[config.mk]
export PLATFORM = ihp-sg13g2
export DESIGN_NAME = rp_pio_cpl_monitor
export DESIGN_NICKNAME = d
export VERILOG_FILES = /design/src/rtl/rp_pio_pkg.sv /design/src/rtl/rp_pio_tag_entry.sv /design/src/rtl/rp_pio_cpl_monitor.sv
export SDC_FILE = /design/constraint.sdc
export NUM_CORES = 1
export LEC_CHECK = 0
export BUFFER_PORTS_ARGS = -buffer_cell sg13g2_buf_2
export CAP_MARGIN = 10
export CELL_PAD_IN_SITES_DETAIL_PLACEMENT = 1
export CELL_PAD_IN_SITES_GLOBAL_PLACEMENT = 2
export CORE_MARGIN = 22
export CORE_UTILIZATION = 40
export CTS_CLUSTER_SIZE = 4
export DETAILED_ROUTE_END_ITERATION = 10
export PLACE_DENSITY = 0.8
export SYNTH_ARGS = -nofsm -noshare
export SYNTH_HDL_FRONTEND = slang
export SYNTH_HIERARCHICAL = 1
export SYNTH_SLANG_ARGS = --single-unit
[constraint.sdc]
create_clock -name clk -period 6.15 [get_ports clk]
set_clock_uncertainty 0.2 [all_clocks]
set_input_delay 0.9225 -clock clk [delete_from_list [all_inputs] [get_ports clk]]
set_output_delay 0.9225 -clock clk [all_outputs]
set_load 0.01 [all_outputs]
[src/rtl/rp_pio_pkg.sv]
// Shared types and helpers for the root-port PIO completion monitor.
// Error bits follow the RP PIO SysError register layout.
package rp_pio_pkg;

    typedef enum logic [1:0] {
        PIO_CFG = 2'b00,
        PIO_IO  = 2'b01,
        PIO_MEM = 2'b10
    } pio_type_e;

    typedef enum logic [1:0] {
        ERR_UR  = 2'd0,
        ERR_CA  = 2'd1,
        ERR_CTO = 2'd2
    } pio_err_e;

    localparam logic [1:0] PIO_RSVD = 2'b11;

    localparam logic [2:0] CPL_SC  = 3'b000;
    localparam logic [2:0] CPL_UR  = 3'b001;
    localparam logic [2:0] CPL_CRS = 3'b010;
    localparam logic [2:0] CPL_CA  = 3'b100;

    localparam int unsigned BASE_CFG = 0;
    localparam int unsigned BASE_IO  = 8;
    localparam int unsigned BASE_MEM = 16;

    localparam int unsigned OFS_UR  = 0;
    localparam int unsigned OFS_CA  = 1;
    localparam int unsigned OFS_CTO = 2;

    // One-hot SysError bit for a request type / error kind pair.
    function automatic logic [31:0] err_bit(input pio_type_e t, input pio_err_e e);
        int unsigned base;
        int unsigned ofs;
        case (t)
            PIO_IO:  base = BASE_IO;
            PIO_MEM: base = BASE_MEM;
            default: base = BASE_CFG;
        endcase
        case (e)
            ERR_CA:  ofs = OFS_CA;
            ERR_CTO: ofs = OFS_CTO;
            default: ofs = OFS_UR;
        endcase
        return 32'(1) << (base + ofs);
    endfunction

endpackage

[src/rtl/rp_pio_tag_entry.sv]
// One outstanding-request slot: valid flag, request type and age counter.
// Frees itself on its own timeout; the top frees it on a matching completion.
module rp_pio_tag_entry #(
    parameter int unsigned TIMEOUT_CYCLES = 50000,
    parameter int unsigned TMR_W          = 16
) (
    input  logic       clk,
    input  logic       rst_n,
    input  logic       alloc,
    input  logic [1:0] alloc_type,
    input  logic       cpl_hit,
    output logic       free,
    output logic [1:0] ptype,
    output logic       timeout_hit
);

    localparam logic [TMR_W-1:0] AGE_LAST = TMR_W'(TIMEOUT_CYCLES - 1);

    logic             valid;
    logic [TMR_W-1:0] age;

    // alloc only fires on a free slot and cpl_hit/timeout only on a valid one
    always_ff @(posedge clk or negedge rst_n) begin
        if (!rst_n) begin
            valid <= 1'b0;
            ptype <= 2'b00;
            age   <= '0;
        end else if (alloc) begin
            valid <= 1'b1;
            ptype <= alloc_type;
            age   <= '0;
        end else if (cpl_hit || timeout_hit) begin
            valid <= 1'b0;
            age   <= '0;
        end else if (valid) begin
            age <= age + TMR_W'(1);
        end
    end

    assign free        = ~valid;
    assign timeout_hit = valid & (age == AGE_LAST);

endmodule

[src/rtl/rp_pio_cpl_monitor.sv]
// Tracks outstanding PIO requests per tag and turns UR/CA/CTO events into
// a single-cycle SysError set pulse.
module rp_pio_cpl_monitor
    import rp_pio_pkg::*;
#(
    parameter int unsigned NUM_TAGS       = 8,
    parameter int unsigned TAG_W          = $clog2(NUM_TAGS),
    parameter int unsigned TIMEOUT_CYCLES = 50000,
    parameter int unsigned TMR_W          = 16
) (
    input  logic             clk,
    input  logic             rst_n,
    input  logic             req_valid,
    input  logic [TAG_W-1:0] req_tag,
    input  logic [1:0]       req_type,
    output logic             req_ready,
    input  logic             cpl_valid,
    input  logic [TAG_W-1:0] cpl_tag,
    input  logic [2:0]       cpl_status,
    output logic             err_valid,
    output logic [31:0]      err_data,
    output logic             unexp_cpl,
    output logic [TAG_W:0]   outstanding
);

    localparam int unsigned CNT_W = TAG_W + 1;

    logic [NUM_TAGS-1:0] free;
    logic [NUM_TAGS-1:0] timeout_hit;
    logic [NUM_TAGS-1:0] alloc;
    logic [NUM_TAGS-1:0] cpl_hit;
    logic [1:0]          ptype [NUM_TAGS];
    logic                req_accept;
    logic [31:0]         err_next;
    logic                unexp_next;
    logic [CNT_W-1:0]    cnt_next;

    assign req_ready  = free[req_tag];
    assign req_accept = req_valid & req_ready & (req_type != PIO_RSVD);

    for (genvar g = 0; g < NUM_TAGS; g++) begin : g_tag
        assign alloc[g]   = req_accept & (req_tag == TAG_W'(g));
        assign cpl_hit[g] = cpl_valid & (cpl_tag == TAG_W'(g)) & ~free[g];

        rp_pio_tag_entry #(
            .TIMEOUT_CYCLES (TIMEOUT_CYCLES),
            .TMR_W          (TMR_W)
        ) u_entry (
            .clk         (clk),
            .rst_n       (rst_n),
            .alloc       (alloc[g]),
            .alloc_type  (req_type),
            .cpl_hit     (cpl_hit[g]),
            .free        (free[g]),
            .ptype       (ptype[g]),
            .timeout_hit (timeout_hit[g])
        );
    end

    // Merge the completion status error and every timeout into one word
    always_comb begin
        err_next   = '0;
        unexp_next = cpl_valid & free[cpl_tag];
        if (cpl_valid && !free[cpl_tag]) begin
            case (cpl_status)
                CPL_SC, CPL_CRS: ;
                CPL_CA:  err_next = err_next | err_bit(pio_type_e'(ptype[cpl_tag]), ERR_CA);
                default: err_next = err_next | err_bit(pio_type_e'(ptype[cpl_tag]), ERR_UR);
            endcase
        end
        for (int unsigned i = 0; i < NUM_TAGS; i++) begin
            if (timeout_hit[i] && !cpl_hit[i]) begin
                err_next = err_next | err_bit(pio_type_e'(ptype[i]), ERR_CTO);
            end
        end
    end

    // Population count of entries that will be valid after this edge
    always_comb begin
        cnt_next = '0;
        for (int unsigned i = 0; i < NUM_TAGS; i++) begin
            if ((~free[i] & ~cpl_hit[i] & ~timeout_hit[i]) | alloc[i]) begin
                cnt_next = cnt_next + CNT_W'(1);
            end
        end
    end

    always_ff @(posedge clk or negedge rst_n) begin
        if (!rst_n) begin
            err_valid   <= 1'b0;
            err_data    <= '0;
            unexp_cpl   <= 1'b0;
            outstanding <= '0;
        end else begin
            err_valid   <= |err_next;
            err_data    <= err_next;
            unexp_cpl   <= unexp_next;
            outstanding <= cnt_next;
        end
    end

endmodule

==> results.md, run 1 <==
- Outcome: finished with violations
- Failing checks: max-fanout violations
- Dpl ws: between 2 and 3 ns
- Most frequent cells after synthesis: dfrbpq_1, nor2_1, xnor2_1
- Final hold violation count: 0
- Worst path bufs/invs: 3
- Tmin final: 2.89 ns
- Synth area leaders: dfrbpq_1, nor2_1, xnor2_1, xor2_1, nor4_1
- Worst slew margin: 0.769
- First-pass GRT wire length: 49.5 mm
- Core Footprint: around 42000 um2
- Die ar.: slightly above 60000 um2
- Num rows: 54
- Ant. Diodes: 0
- Non-filler cells, final: 1109
- Critical path required time: 5.03 ns
- Post-route ant nets: 0
- Pleak: ~1500 nW
- Register area share after synthesis: 0.485
- Area delta synth->final: 10.7%
- Total CTS buffers: 49
- Clk slew on worst S/H paths: approximately 0.030 ns
- Setup bufs post-CTS: 0
- Delay-heaviest family, CP: buffers and inverters
- Max Freq: 346 MHz
- Proportion of layout cells with a drive suffix above 1: 0.0884
- Total I/O pin count: between 50 and 60
- VDD IR-drop max: 4030 uV
- Routed WL: just over 30 mm
- Post-synth top area share: 0.485
- CP arrival: about 1.8 ns
- Finish-stage setup viols: 0
- Root buffer cell: buf_8
- Mapped Area: around 17000 um2
- Pin count of the biggest net entering global routing: 17
- HPWL after DPL: 23.3 mm
- Max-cap viol count: 0
- HP Class: flop to flop
- WS Path Type: input pin to output port
- Nets@finish: approximately 1100
- Setup TNS: 0 ns
- Clock buffer depth: 3
- Chip Height: about 250 um
- Starting Density: 0.403
- Tot GR Track Use: 0.0667
- CP Capture Type: output port
- Cts repair resizes: 0
- Syn Area/Cell: approximately 17 um2
- Drt pass-1 iters: 4
- TritonCTS clock tree: built
- YS warnings: 11
- Post-synth cell types: 36
- Vias in the first global route: 7737
- # Taps: 0
- Crit path top cell by count: buf_2
- Final setup margin: about 3.3 ns
- Worst-Margin Slew: a little under 0.6 ns
- Unrepaired setup endpoints after global routing: false
- Post-synth top flop: dfrbpq_1
- Register bit total from synthesis: 167
- Cell area power density: between 150 and 200 nW/um2
- Count leader, synth: dfrbpq_1
- Max Fanout on Critical Path: 8
- Cell taking the most area after synthesis: dfrbpq_1
- Drc violations: 0
- CTS sink cnt: around 170
- Maximum single-stage delay on the critical path: about 0.21 ns
- Hold slack: slightly below 0.1 ns
- H-tree depth: 5
- # placed instances: approximately 1100
- Cells after Synth: 994
- Routed wire per std cell: between 20 and 30 um
- Startpoint Class: input pin
- Via density: 6.47
- Initial antenna violation count: 0
- Slowest CP cell: nor4_1
- CP Cell Sequence: buf_2, buf_1, mux2_1, nor2b_1, nor4_1, buf_2
- Initial drt markers: 292
- Routability cong.: 0.477
- Max-fanout violation count: 1
- Period utilization: 0.470
- PortBufs: 30
- Slew Viols, Final: 0
- DIE WIDTH: approximately 250 um
- Via count: ~7200
- Skew-Pair Late Insertion Delay: approximately 0.37 ns
- Global route total overflow: 0
- CTS Hold Bufs: 0
## cell families (layout without fill, tap and decap cells)
| family | after synthesis | after routing | synth area share |
|---|---|---|---|
| simple gates | 496 | 496 | 0.273 |
| flops | 167 | 167 | 0.485 |
| xor+xnor | 120 | 120 | 0.103 |
| buf+inv | 99 | 192 | 0.0508 |
| compound gates | 82 | 82 | 0.0489 |
| mux | 29 | 29 | 0.0383 |
| other cells | 1 | 23 | 0.000430 |
## layout make-up
cell class                 instances  area [um2]
clock buffer                      49        1500
clock inverter                     7        38.1
fill                            2793       23200
inverter                          48         261
multi-input combinational        727        7820
sequential                       167        8180
tie                               23         167
timing repair buffer              88         693
## metrics by stage
| stage | power [mW] | utilization | cell area, um2 |
|---|---|---|---|
| after floorplan | 2.24 | - | 17000 |
| after global placement | 2.38 | 0.409 | 17100 |
| after detailed placement | 2.40 | 0.409 | 17100 |
| after CTS | 3.54 | 0.446 | 18700 |
| after global routing | 3.67 | 0.446 | 18700 |
| final | 3.52 | 0.446 | 18700 |
## flip-flops by register name, indices dropped and copies added, names as in the netlist
register and count:
g_tag.u_entry/age 128, g_tag.u_entry/ptype 16, err_data 9, g_tag.u_entry/valid 8, outstanding 4, err_valid 1
unexp_cpl 1
## worst reg2reg max path, stage delays in order, from the launching register on
cell and delay (ns):
dfrbpq_1 0.24, nand3_1 0.26, or2_2 0.21, nor4_1 0.28
nor2_1 0.16, o21ai_1 0.14, nor3_1 0.08, or3_1 0.19
o21ai_1 0.19, a21oi_1 0.11, a221oi_1 0.19, xnor2_1 0.17
nand3_1 0.14, xor2_1 0.12
## power by group
group / switching [mW] / internal, mW / total [mW]
Combinational: 0.258 / 0.228 / 0.486
Sequential: 0.156 / 1.74 / 1.90
Clock: 0.359 / 0.775 / 1.13
## metal layers
metal	routed length [um]	track usage	up-vias
Metal5	13	0	-
Metal2	17100	0.170	3322
Metal1	-	-	3802
Metal3	13300	0.104	48
Metal4	176	0.000354	2
## path summary, 6_finish.rpt
check | from | endpoint | slack, ns | cells past startpoint
setup / recovery | req_tag[0] | req_ready | 3.26 | 6
hold / removal | g_tag[0].u_entry/age[8] | g_tag[0].u_entry/age[8] | 0.1 | 2
setup reg to reg | g_tag[0].u_entry/age[3] | outstanding[2] | 3.35 | 13
hold reg to reg | g_tag[0].u_entry/age[8] | g_tag[0].u_entry/age[8] | 0.1 | 2
max in group asynchronous | rst_n | g_tag[2].u_entry/age[13] | 3.75 | 8
min in group asynchronous | rst_n | g_tag[0].u_entry/age[13] | 0.57 | 1
## cell usage in the layout (no fill, tap or decap), drive strengths merged, types with 12 or more instances in the layout
master | synthesis | final
dfrbpq | 167 | 167
nor2 | 155 | 155
buf | 51 | 137
xnor2 | 77 | 77
nor4 | 62 | 62
nand3 | 58 | 58
inv | 48 | 55
nand4 | 52 | 52
xor2 | 43 | 43
nor3 | 35 | 35
nand2 | 34 | 34
nor2b | 32 | 32
o21ai | 31 | 31
a21oi | 26 | 26
nand2b | 26 | 26
mux2 | 23 | 23
tielo | 1 | 23
a21o | 12 | 12
(Power assumes the default switching activity.)
==> inputs of run 2 (changes only) <==
==> constraint.sdc (replaced) <==
create_clock -name clk -period 2.9 [get_ports clk]
set_clock_uncertainty 0.2 [all_clocks]
set_input_delay 0.435 -clock clk [delete_from_list [all_inputs] [get_ports clk]]
set_output_delay 0.435 -clock clk [all_outputs]
set_load 0.01 [all_outputs]
==> results.md, run 2 (synthesis results as in run 1) <==
- DIE WIDTH: 249 um (unchanged)
- Top Registers: g_tag.u_entry/age: 128 flops, g_tag.u_entry/ptype: 16 flops, err_data: 9 flops
- Max-fanout violation count: 1 (unchanged)
- Critical path required time: 2.94 ns (-2.09 ns)
- Reg-to-reg slack, setup: 0.26 ns (-3.09 ns)
- Startpoint Class: flop
- Max-cap viol count: 0 (unchanged)
- Pleak: 1440 nW (-0.69%)
- CP Capture Type: flop
- Pin count of the biggest net entering global routing: 17 (unchanged)
- Hold path depth: 3 (+1)
- VDD IR-drop max: 8090 uV (+100%)
- WS Path Type: flop to flop
- Nets@finish: 1129 (+0.89%)
- Worst-Margin Slew: 0.422 ns (-0.158 ns)
- Biggest register: g_tag.u_entry/age
- Die ar.: 62200 um2 (unchanged)
- R2R Path End: outstanding[2]
- RR Startpoint: g_tag[0].u_entry/age[10]
- Metal3 routed WL: 13.7 mm (+2.9%)
- Initial antenna violation count: 0 (unchanged)
- Most frequent cells in the layout: dfrbpq_1, nor2_1, xnor2_1, buf_1, nand3_1
- Final hold violation count: 0 (unchanged)
- Hold endpoint: err_data[9]
- Fillers: 2802 (+0.32%)
- Routed wire per std cell: 27.7 um (+0.35%)
- Tmin final: 2.64 ns
- Area occupied by multi-input gates: 7830 um2 (+0.14%)
- FF/Latch Area: 8180 um2 (unchanged)
- HPWL after DPL: 23.3 mm (about the same)
- Vias in the first global route: 7903 (+2.1%)
- First-pass GRT wire length: 50.7 mm (+2.3%)
- Max Freq: ~380 MHz
- Cell area power density: 397 nW/um2 (+110%)
- Ant. Diodes: 0 (unchanged)
- Root buffer cell: buf_8
- Failing checks: max-fanout violations
- CP Cell Sequence: nor4_1, nand4_1, nor4_1, nor2_1, o21ai_1, nor3_1, or3_1, o21ai_1, a21oi_1, a221oi_1, xnor2_1, nand3_1, xor2_1
- Commonest non-fill, non-tap cell in the layout: dfrbpq_1
- Routed WL: 30.9 mm (+1.3%)
- Worst hold start: cpl_status[2]
- Starting Density: 0.403 (unchanged)
- Area delta synth->final: 11.2%
- Clk slew on worst S/H paths: 0.03 ns (about the same)
- Total CTS buffers: 49 (unchanged)
- Outcome: finished with violations
- Clock buffer depth: 3 (unchanged)
- Total I/O pin count: 54 (unchanged)
- # Taps: 0 (unchanged)
- Core Footprint: 41800 um2 (unchanged)
- Global route total overflow: 0 (unchanged)
- Maximum single-stage delay on the critical path: 0.32 ns (+0.11 ns)
- Num rows: 54 (unchanged)
- Max Fanout on Critical Path: 5 (-3)
- Routability cong.: 0.481 (+0.73%)
- Length in cells of the worst reg-to-reg path: 13 (unchanged)
- Metal2 wire length: 17.1 mm (-0.20%)
- Uppermost routed layer: Metal4
- Setup bufs post-CTS: 0 (unchanged)
- Worst slew margin: 0.832 (+0.0629)
- Slew Viols, Final: 0 (unchanged)
- TritonCTS clock tree: built
- Chip Height: 249 um (unchanged)
- CP arrival: 2.68 ns (+0.91 ns)
- Post-route ant nets: 0 (unchanged)
- Number of flip-flops in the largest register: 128 (unchanged)
- Drc violations: 0 (unchanged)
- Setup TNS: 0 ns (unchanged)
- Cts repair resizes: 0 (unchanged)
- Slowest CP cell: nor4_1
- Unrepaired setup endpoints after global routing: false
- CTS sink cnt: 167 (unchanged)
- Metal4 WL post-DR: 222 um (+26%)
- Finish-stage setup viols: 0 (unchanged)
- PortBufs: 30 (unchanged)
- H-tree depth: 5 (unchanged)
- Via density: 6.47 (about the same)
- Skew-Pair Late Insertion Delay: 0.38 ns (about the same)
- Final Util: 0.448 (+0.00213)
- Via count: 7241 (+0.93%)
- Drt pass-1 iters: 4 (unchanged)
- Proportion of layout cells with a drive suffix above 1: 0.0912 (+0.00278)
- Period utilization: 0.910
- CTS Hold Bufs: 0 (unchanged)
- Initial drt markers: 346 (+18%)
- HP Class: input pin to flop
- Tot GR Track Use: 0.0677 (+0.00107)
[run 2: cell count changes in the layout (fill, tap and decap cells not counted)]
| cell | previous run | this run |
|---|---|---|
| buf_1 | 58 | 65 |
| nor4_1 | 54 | 53 |
| nor4_2 | 8 | 9 |
| buf_2 | 30 | 33 |
[run 2: power breakdown]
group          switching, mW  internal (mW)
registers              0.319           3.69
clock network          0.763           1.64
logic                  0.550          0.487
[run 2: layer usage]
metal / vias to the layer above / global-route usage
Metal5: - / 0
Metal4: 0 / 0.000425
Metal3: 48 / 0.107
Metal2: 3387 / 0.170
Metal1: 3806 / -
[run 2: worst max-delay path, delay by kind of cell, from the launching register on]
family | cells | cell delay [ns]
DFF | 1 | 0.22
and+or+nand+nor | 7 | 1.21
xor gates and xnor gates | 2 | 0.29
AOI/OAI and AO/OA | 4 | 0.60
[run 2: worst max-delay path by stage]
stage                                   from        endpoint  slack [ns]
finish              g_tag[0].u_entry/age[10]  outstanding[2]        0.26
global route         g_tag[5].u_entry/age[3]  outstanding[2]        0.02
CTS                 g_tag[1].u_entry/age[10]  outstanding[2]        0.30
detailed placement  g_tag[1].u_entry/age[10]  outstanding[2]        0.33
global placement    g_tag[1].u_entry/age[10]  outstanding[2]        0.37
floorplan            g_tag[0].u_entry/age[3]  outstanding[2]        0.59
[run 2: final cells by class]
class                   count  share of cell area
flip-flops and latches    167               0.436
clock buffers              49              0.0802
inverters                  48              0.0139
repair buffers             98              0.0411
tie cells                  23             0.00890
multi-input cells         727               0.418
clock inverters             7             0.00203
[run 2: through the flow]
step | hold WS, ns | setup slack, ns | total power [mW] | cells | cell area [um2]
final | 0.0725 | 0.261 | 7.45 | 1119 | 18800
after global routing | 0.0306 | 0.0195 | 7.79 | 1119 | 18800
after CTS | 0.0293 | 0.304 | 7.50 | 1119 | 18700
after detailed placement | 0.0979 | 0.332 | 5.06 | 1063 | 17200
after global placement | 0.0935 | 0.375 | 5.03 | 1063 | 17200
after floorplan | 0.0749 | 0.594 | 4.74 | 1016 | 17000
==> inputs of run 3 (changes only) <==
--- a/config.mk
+++ b/config.mk
@@ -10,11 +10,10 @@
 export CELL_PAD_IN_SITES_DETAIL_PLACEMENT = 1
 export CELL_PAD_IN_SITES_GLOBAL_PLACEMENT = 2
 export CORE_MARGIN = 22
-export CORE_UTILIZATION = 40
+export CORE_UTILIZATION = 42
 export CTS_CLUSTER_SIZE = 4
 export DETAILED_ROUTE_END_ITERATION = 10
-export PLACE_DENSITY = 0.8
+export PLACE_DENSITY = 0.84
 export SYNTH_ARGS = -nofsm -noshare
 export SYNTH_HDL_FRONTEND = slang
-export SYNTH_HIERARCHICAL = 1
 export SYNTH_SLANG_ARGS = --single-unit
==> constraint.sdc (replaced) <==
create_clock -name clk -period 2.6 [get_ports clk]
set_clock_uncertainty 0.2 [all_clocks]
set_input_delay 0.39 -clock clk [delete_from_list [all_inputs] [get_ports clk]]
set_output_delay 0.39 -clock clk [all_outputs]
set_load 0.01 [all_outputs]
==> results.md, run 3 <==
- Most frequent cells after synthesis: dfrbpq_1, nor2_1, nand2_1
- Main combinational cell family by area after synthesis: simple AND/OR/NAND/NOR gates
- CP Capture Type: flop
- Power Internal: 6.61 mW (+14%)
- Top Registers: g_tag.u_entry.age: 128 flops, g_tag.u_entry.ptype: 16 flops, err_data: 9 flops
- Die ar.: 59500 um2 (-4.2%)
- Outcome: finished with violations
- Cells after Synth: 1015 (+2.1%)
- Setup bufs post-CTS: 0 (unchanged)
- Finish-stage setup viols: 0 (unchanged)
- Register area share after synthesis: 0.487 (+0.00195)
- Comb power frac: 0.160 (+0.021)
- Chip Height: 244 um (-2.1%)
- Nets@finish: 1118 (-0.97%)
- Core Footprint: 39200 um2 (-6.2%)
- Drt pass-1 iters: 4 (unchanged)
- Startpoint Class: input pin
- Synth area leaders: dfrbpq_1, nor2_1, xor2_1, xnor2_1, nand2_1
- Global route total overflow: 0 (unchanged)
- Switch share: 0.228 (+0.00940)
- Placed cell area: 16900 um2 (-1.6%)
- H-tree depth: 5 (unchanged)
- Mux cell area share after synthesis: 0.0365 (-0.00179)
- Area delta synth->final: 10.1%
- Total I/O pin count: 54 (unchanged)
- Max Fanout on Critical Path: 8 (+3)
- Clk slew on worst S/H paths: 0.03 ns (about the same)
- Setup TNS: 0 ns (unchanged)
- Sequential share of power: 0.527 (-0.011)
- Tot Pwr: 8.57 mW (+15%)
- Post-synth cell types: 41 (+14%)
- Fillers: 2607 (-7.0%)
- Most frequent cells in the layout: dfrbpq_1, nor2_1, nand2_1, xor2_1, xnor2_1
- Biggest register: g_tag.u_entry.age
- Cell taking the most area after synthesis: dfrbpq_1
- Starting Density: 0.428 (+0.0249)
- Final hold violation count: 0 (unchanged)
- Via density: 6.26 (-3.3%)
- PortBufs: 30 (unchanged)
- Initial drt markers: 221 (-36%)
- CP arrival: 2.34 ns (-0.34 ns)
- HP Class: input pin to flop
- Pin count of the biggest net entering global routing: 17 (unchanged)
- Worst slew margin: 0.854 (+0.0219)
- Clock buffer depth: 3 (unchanged)
- Routed WL: 30.3 mm (-2.2%)
- Tot GR Track Use: 0.0691 (+0.00140)
- Unrepaired setup endpoints after global routing: false
- # Taps: 0 (unchanged)
- Max-cap viol count: 0 (unchanged)
- First-pass GRT wire length: 48.8 mm (-3.7%)
- Syn Area/Cell: 16.5 um2 (-2.5%)
- NetSw: 1.96 mW (+20%)
- HPWL after DPL: 23.1 mm (-0.90%)
- Commonest non-fill, non-tap cell in the layout: dfrbpq_1
- Count leader, synth: dfrbpq_1
- Via count: 6935 (-4.2%)
- Cts repair resizes: 0 (unchanged)
- Pleak: 1310 nW (-9.4%)
- Routed wire per std cell: 27.3 um (-1.2%)
- Num rows: 52 (-3.7%)
- Total CTS buffers: 49 (unchanged)
- Critical path required time: 2.64 ns (-0.30 ns)
- Tmin final: around 2.3 ns
- DIE WIDTH: 244 um (-2.1%)
- Simple-gate share of the synthesized area: 0.259 (-0.0146)
- YS warnings: 1 (-10)
- Drc violations: 0 (unchanged)
- Worst-Margin Slew: 0.367 ns (-0.0549 ns)
- Vias in the first global route: 7508 (-5.0%)
- Number of flip-flops in the largest register: 128 (unchanged)
- CTS sink cnt: 167 (unchanged)
- VDD IR-drop max: 10500 uV (+30%)
- Post-synth top area share: 0.487 (+0.00195)
- Mapped Area: 16800 um2 (-0.40%)
- Period utilization: 0.883
- WS Path Type: input pin to flop
- Failing checks: max-fanout violations
- Max-fanout violation count: 1 (unchanged)
- Post-synthesis compound-gate area fraction: 0.0548 (+0.00591)
- TritonCTS clock tree: built
- Register bit total from synthesis: 167 (unchanged)
- Xor-xnor portion of the synthesized cell area: 0.100 (-0.00304)
- Cell area power density: 463 nW/um2 (+17%)
- Root buffer cell: buf_8
- Design Area, Final: 18500 um2 (-1.4%)
- Slew Viols, Final: 0 (unchanged)
- Skew-Pair Late Insertion Delay: 0.37 ns (about the same)
- Clock network power share: 0.313 (-0.010)
- Routability cong.: 0.480 (-0.17%)
- Proportion of layout cells with a drive suffix above 1: 0.104 (+0.0126)
- Ant. Diodes: 0 (unchanged)
- Max Freq: between 400 and 500 MHz
- Post-synth top flop: dfrbpq_1
- Initial antenna violation count: 0 (unchanged)
- Post-route ant nets: 0 (unchanged)
==> run 3: cell count changes in the layout (fill, tap and decap cells not counted), sizes merged, moves of 8 or more <==
cell / change
nand2: +60
nor4: -40
nor3: -23
and2: +21
xnor2: -21
nand4: -20
o21ai: +19
xor2: +17
nand3: -13
nand3b: +10
a21o: -9
buf: -8
nor2b: -8
or4: -8
==> run 3: path summary, 6_finish.rpt <==
kind	from	to	slack, ns	depth (start not counted)
max	cpl_valid	outstanding[2]	0.30	13
min	cpl_status[0]	err_valid	0.05	3
max reg2reg	g_tag[1].u_entry.age[0]	outstanding[2]	0.37	10
min reg2reg	g_tag[7].u_entry.age[3]	g_tag[7].u_entry.age[3]	0.11	2
max in group asynchronous	rst_n	g_tag[0].u_entry.ptype[1]	1.40	4
min in group asynchronous	rst_n	g_tag[7].u_entry.age[10]	0.11	1
==> run 3: metal layers <==
| metal | vias to the layer above | track usage | routed length, um | share of wire |
|---|---|---|---|---|
| Metal4 | 0 | 0.00215 | 489 | 0.016 |
| Metal1 | 3658 | - | - | - |
| Metal5 | - | 0 | 0 | 0 |
| Metal3 | 77 | 0.106 | 13000 | 0.43 |
| Metal2 | 3200 | 0.176 | 16800 | 0.56 |
==> run 3: power by group through the flow <==
stage          combinational, mW  clock, mW  sequential [mW]
3_3_place_gp                1.33          0             4.53
3_5_place_dp                1.36          0             4.54
4_1_cts                     1.38       2.72             4.51
2_1_floorplan               1.15          0             4.38
5_1_grt                     1.52       2.82             4.56
6_report                    1.37       2.68             4.51
==> run 3: through the flow <==
stage | utilization | std cells | hold slack [ns] | worst slack (ns)
6_report | 0.471 | 1108 | 0.0511 | 0.303
5_1_grt | 0.471 | 1108 | 0.0337 | 0.177
4_1_cts | 0.471 | 1108 | 0.0191 | 0.353
3_5_place_dp | 0.431 | 1050 | 0.106 | 0.189
3_3_place_gp | 0.431 | 1050 | 0.0955 | 0.240
2_1_floorplan | - | 1037 | 0.0824 | 0.433
==> run 3: area by class of cell <==
type | instances | area, um2 | area share
timing repair buffer | 92 | 766 | 0.0414
tie | 23 | 167 | 0.00903
inverter | 47 | 274 | 0.0148
sequential | 167 | 8180 | 0.442
clock buffer | 49 | 1500 | 0.0813
multi-input combinational | 723 | 7560 | 0.409
clock inverter | 7 | 38.1 | 0.00206
==> run 3: cells by family (layout without fill, tap and decap cells) <==
| logic type | Yosys count | after routing |
|---|---|---|
| xor gates and xnor gates | 116 | 116 |
| other | 1 | 23 |
| muxes | 25 | 25 |
| DFF | 167 | 167 |
| buffers and inverters | 124 | 195 |
| and+or+nand+nor | 489 | 489 |
| AOI/OAI and AO/OA | 93 | 93 |
==> run 3: what timing repair did <==
action | in CTS | in global routing
hold buffers | 2 | 0
setup endpoints to repair | 0 | 0
endpoints found under the hold margin | 3 | 0
==> run 3: worst max-delay path, stage by stage <==
cell           delay [ns]
dlygate4sd3_1        0.35
buf_2                0.11
nor2b_1              0.20
nand4_1              0.24
and2_1               0.13
nand2_2              0.08
buf_1                0.20
nand3_1              0.15
o21ai_1              0.15
nor4_1               0.08
and2_1               0.10
a21o_1               0.12
o21ai_1              0.04
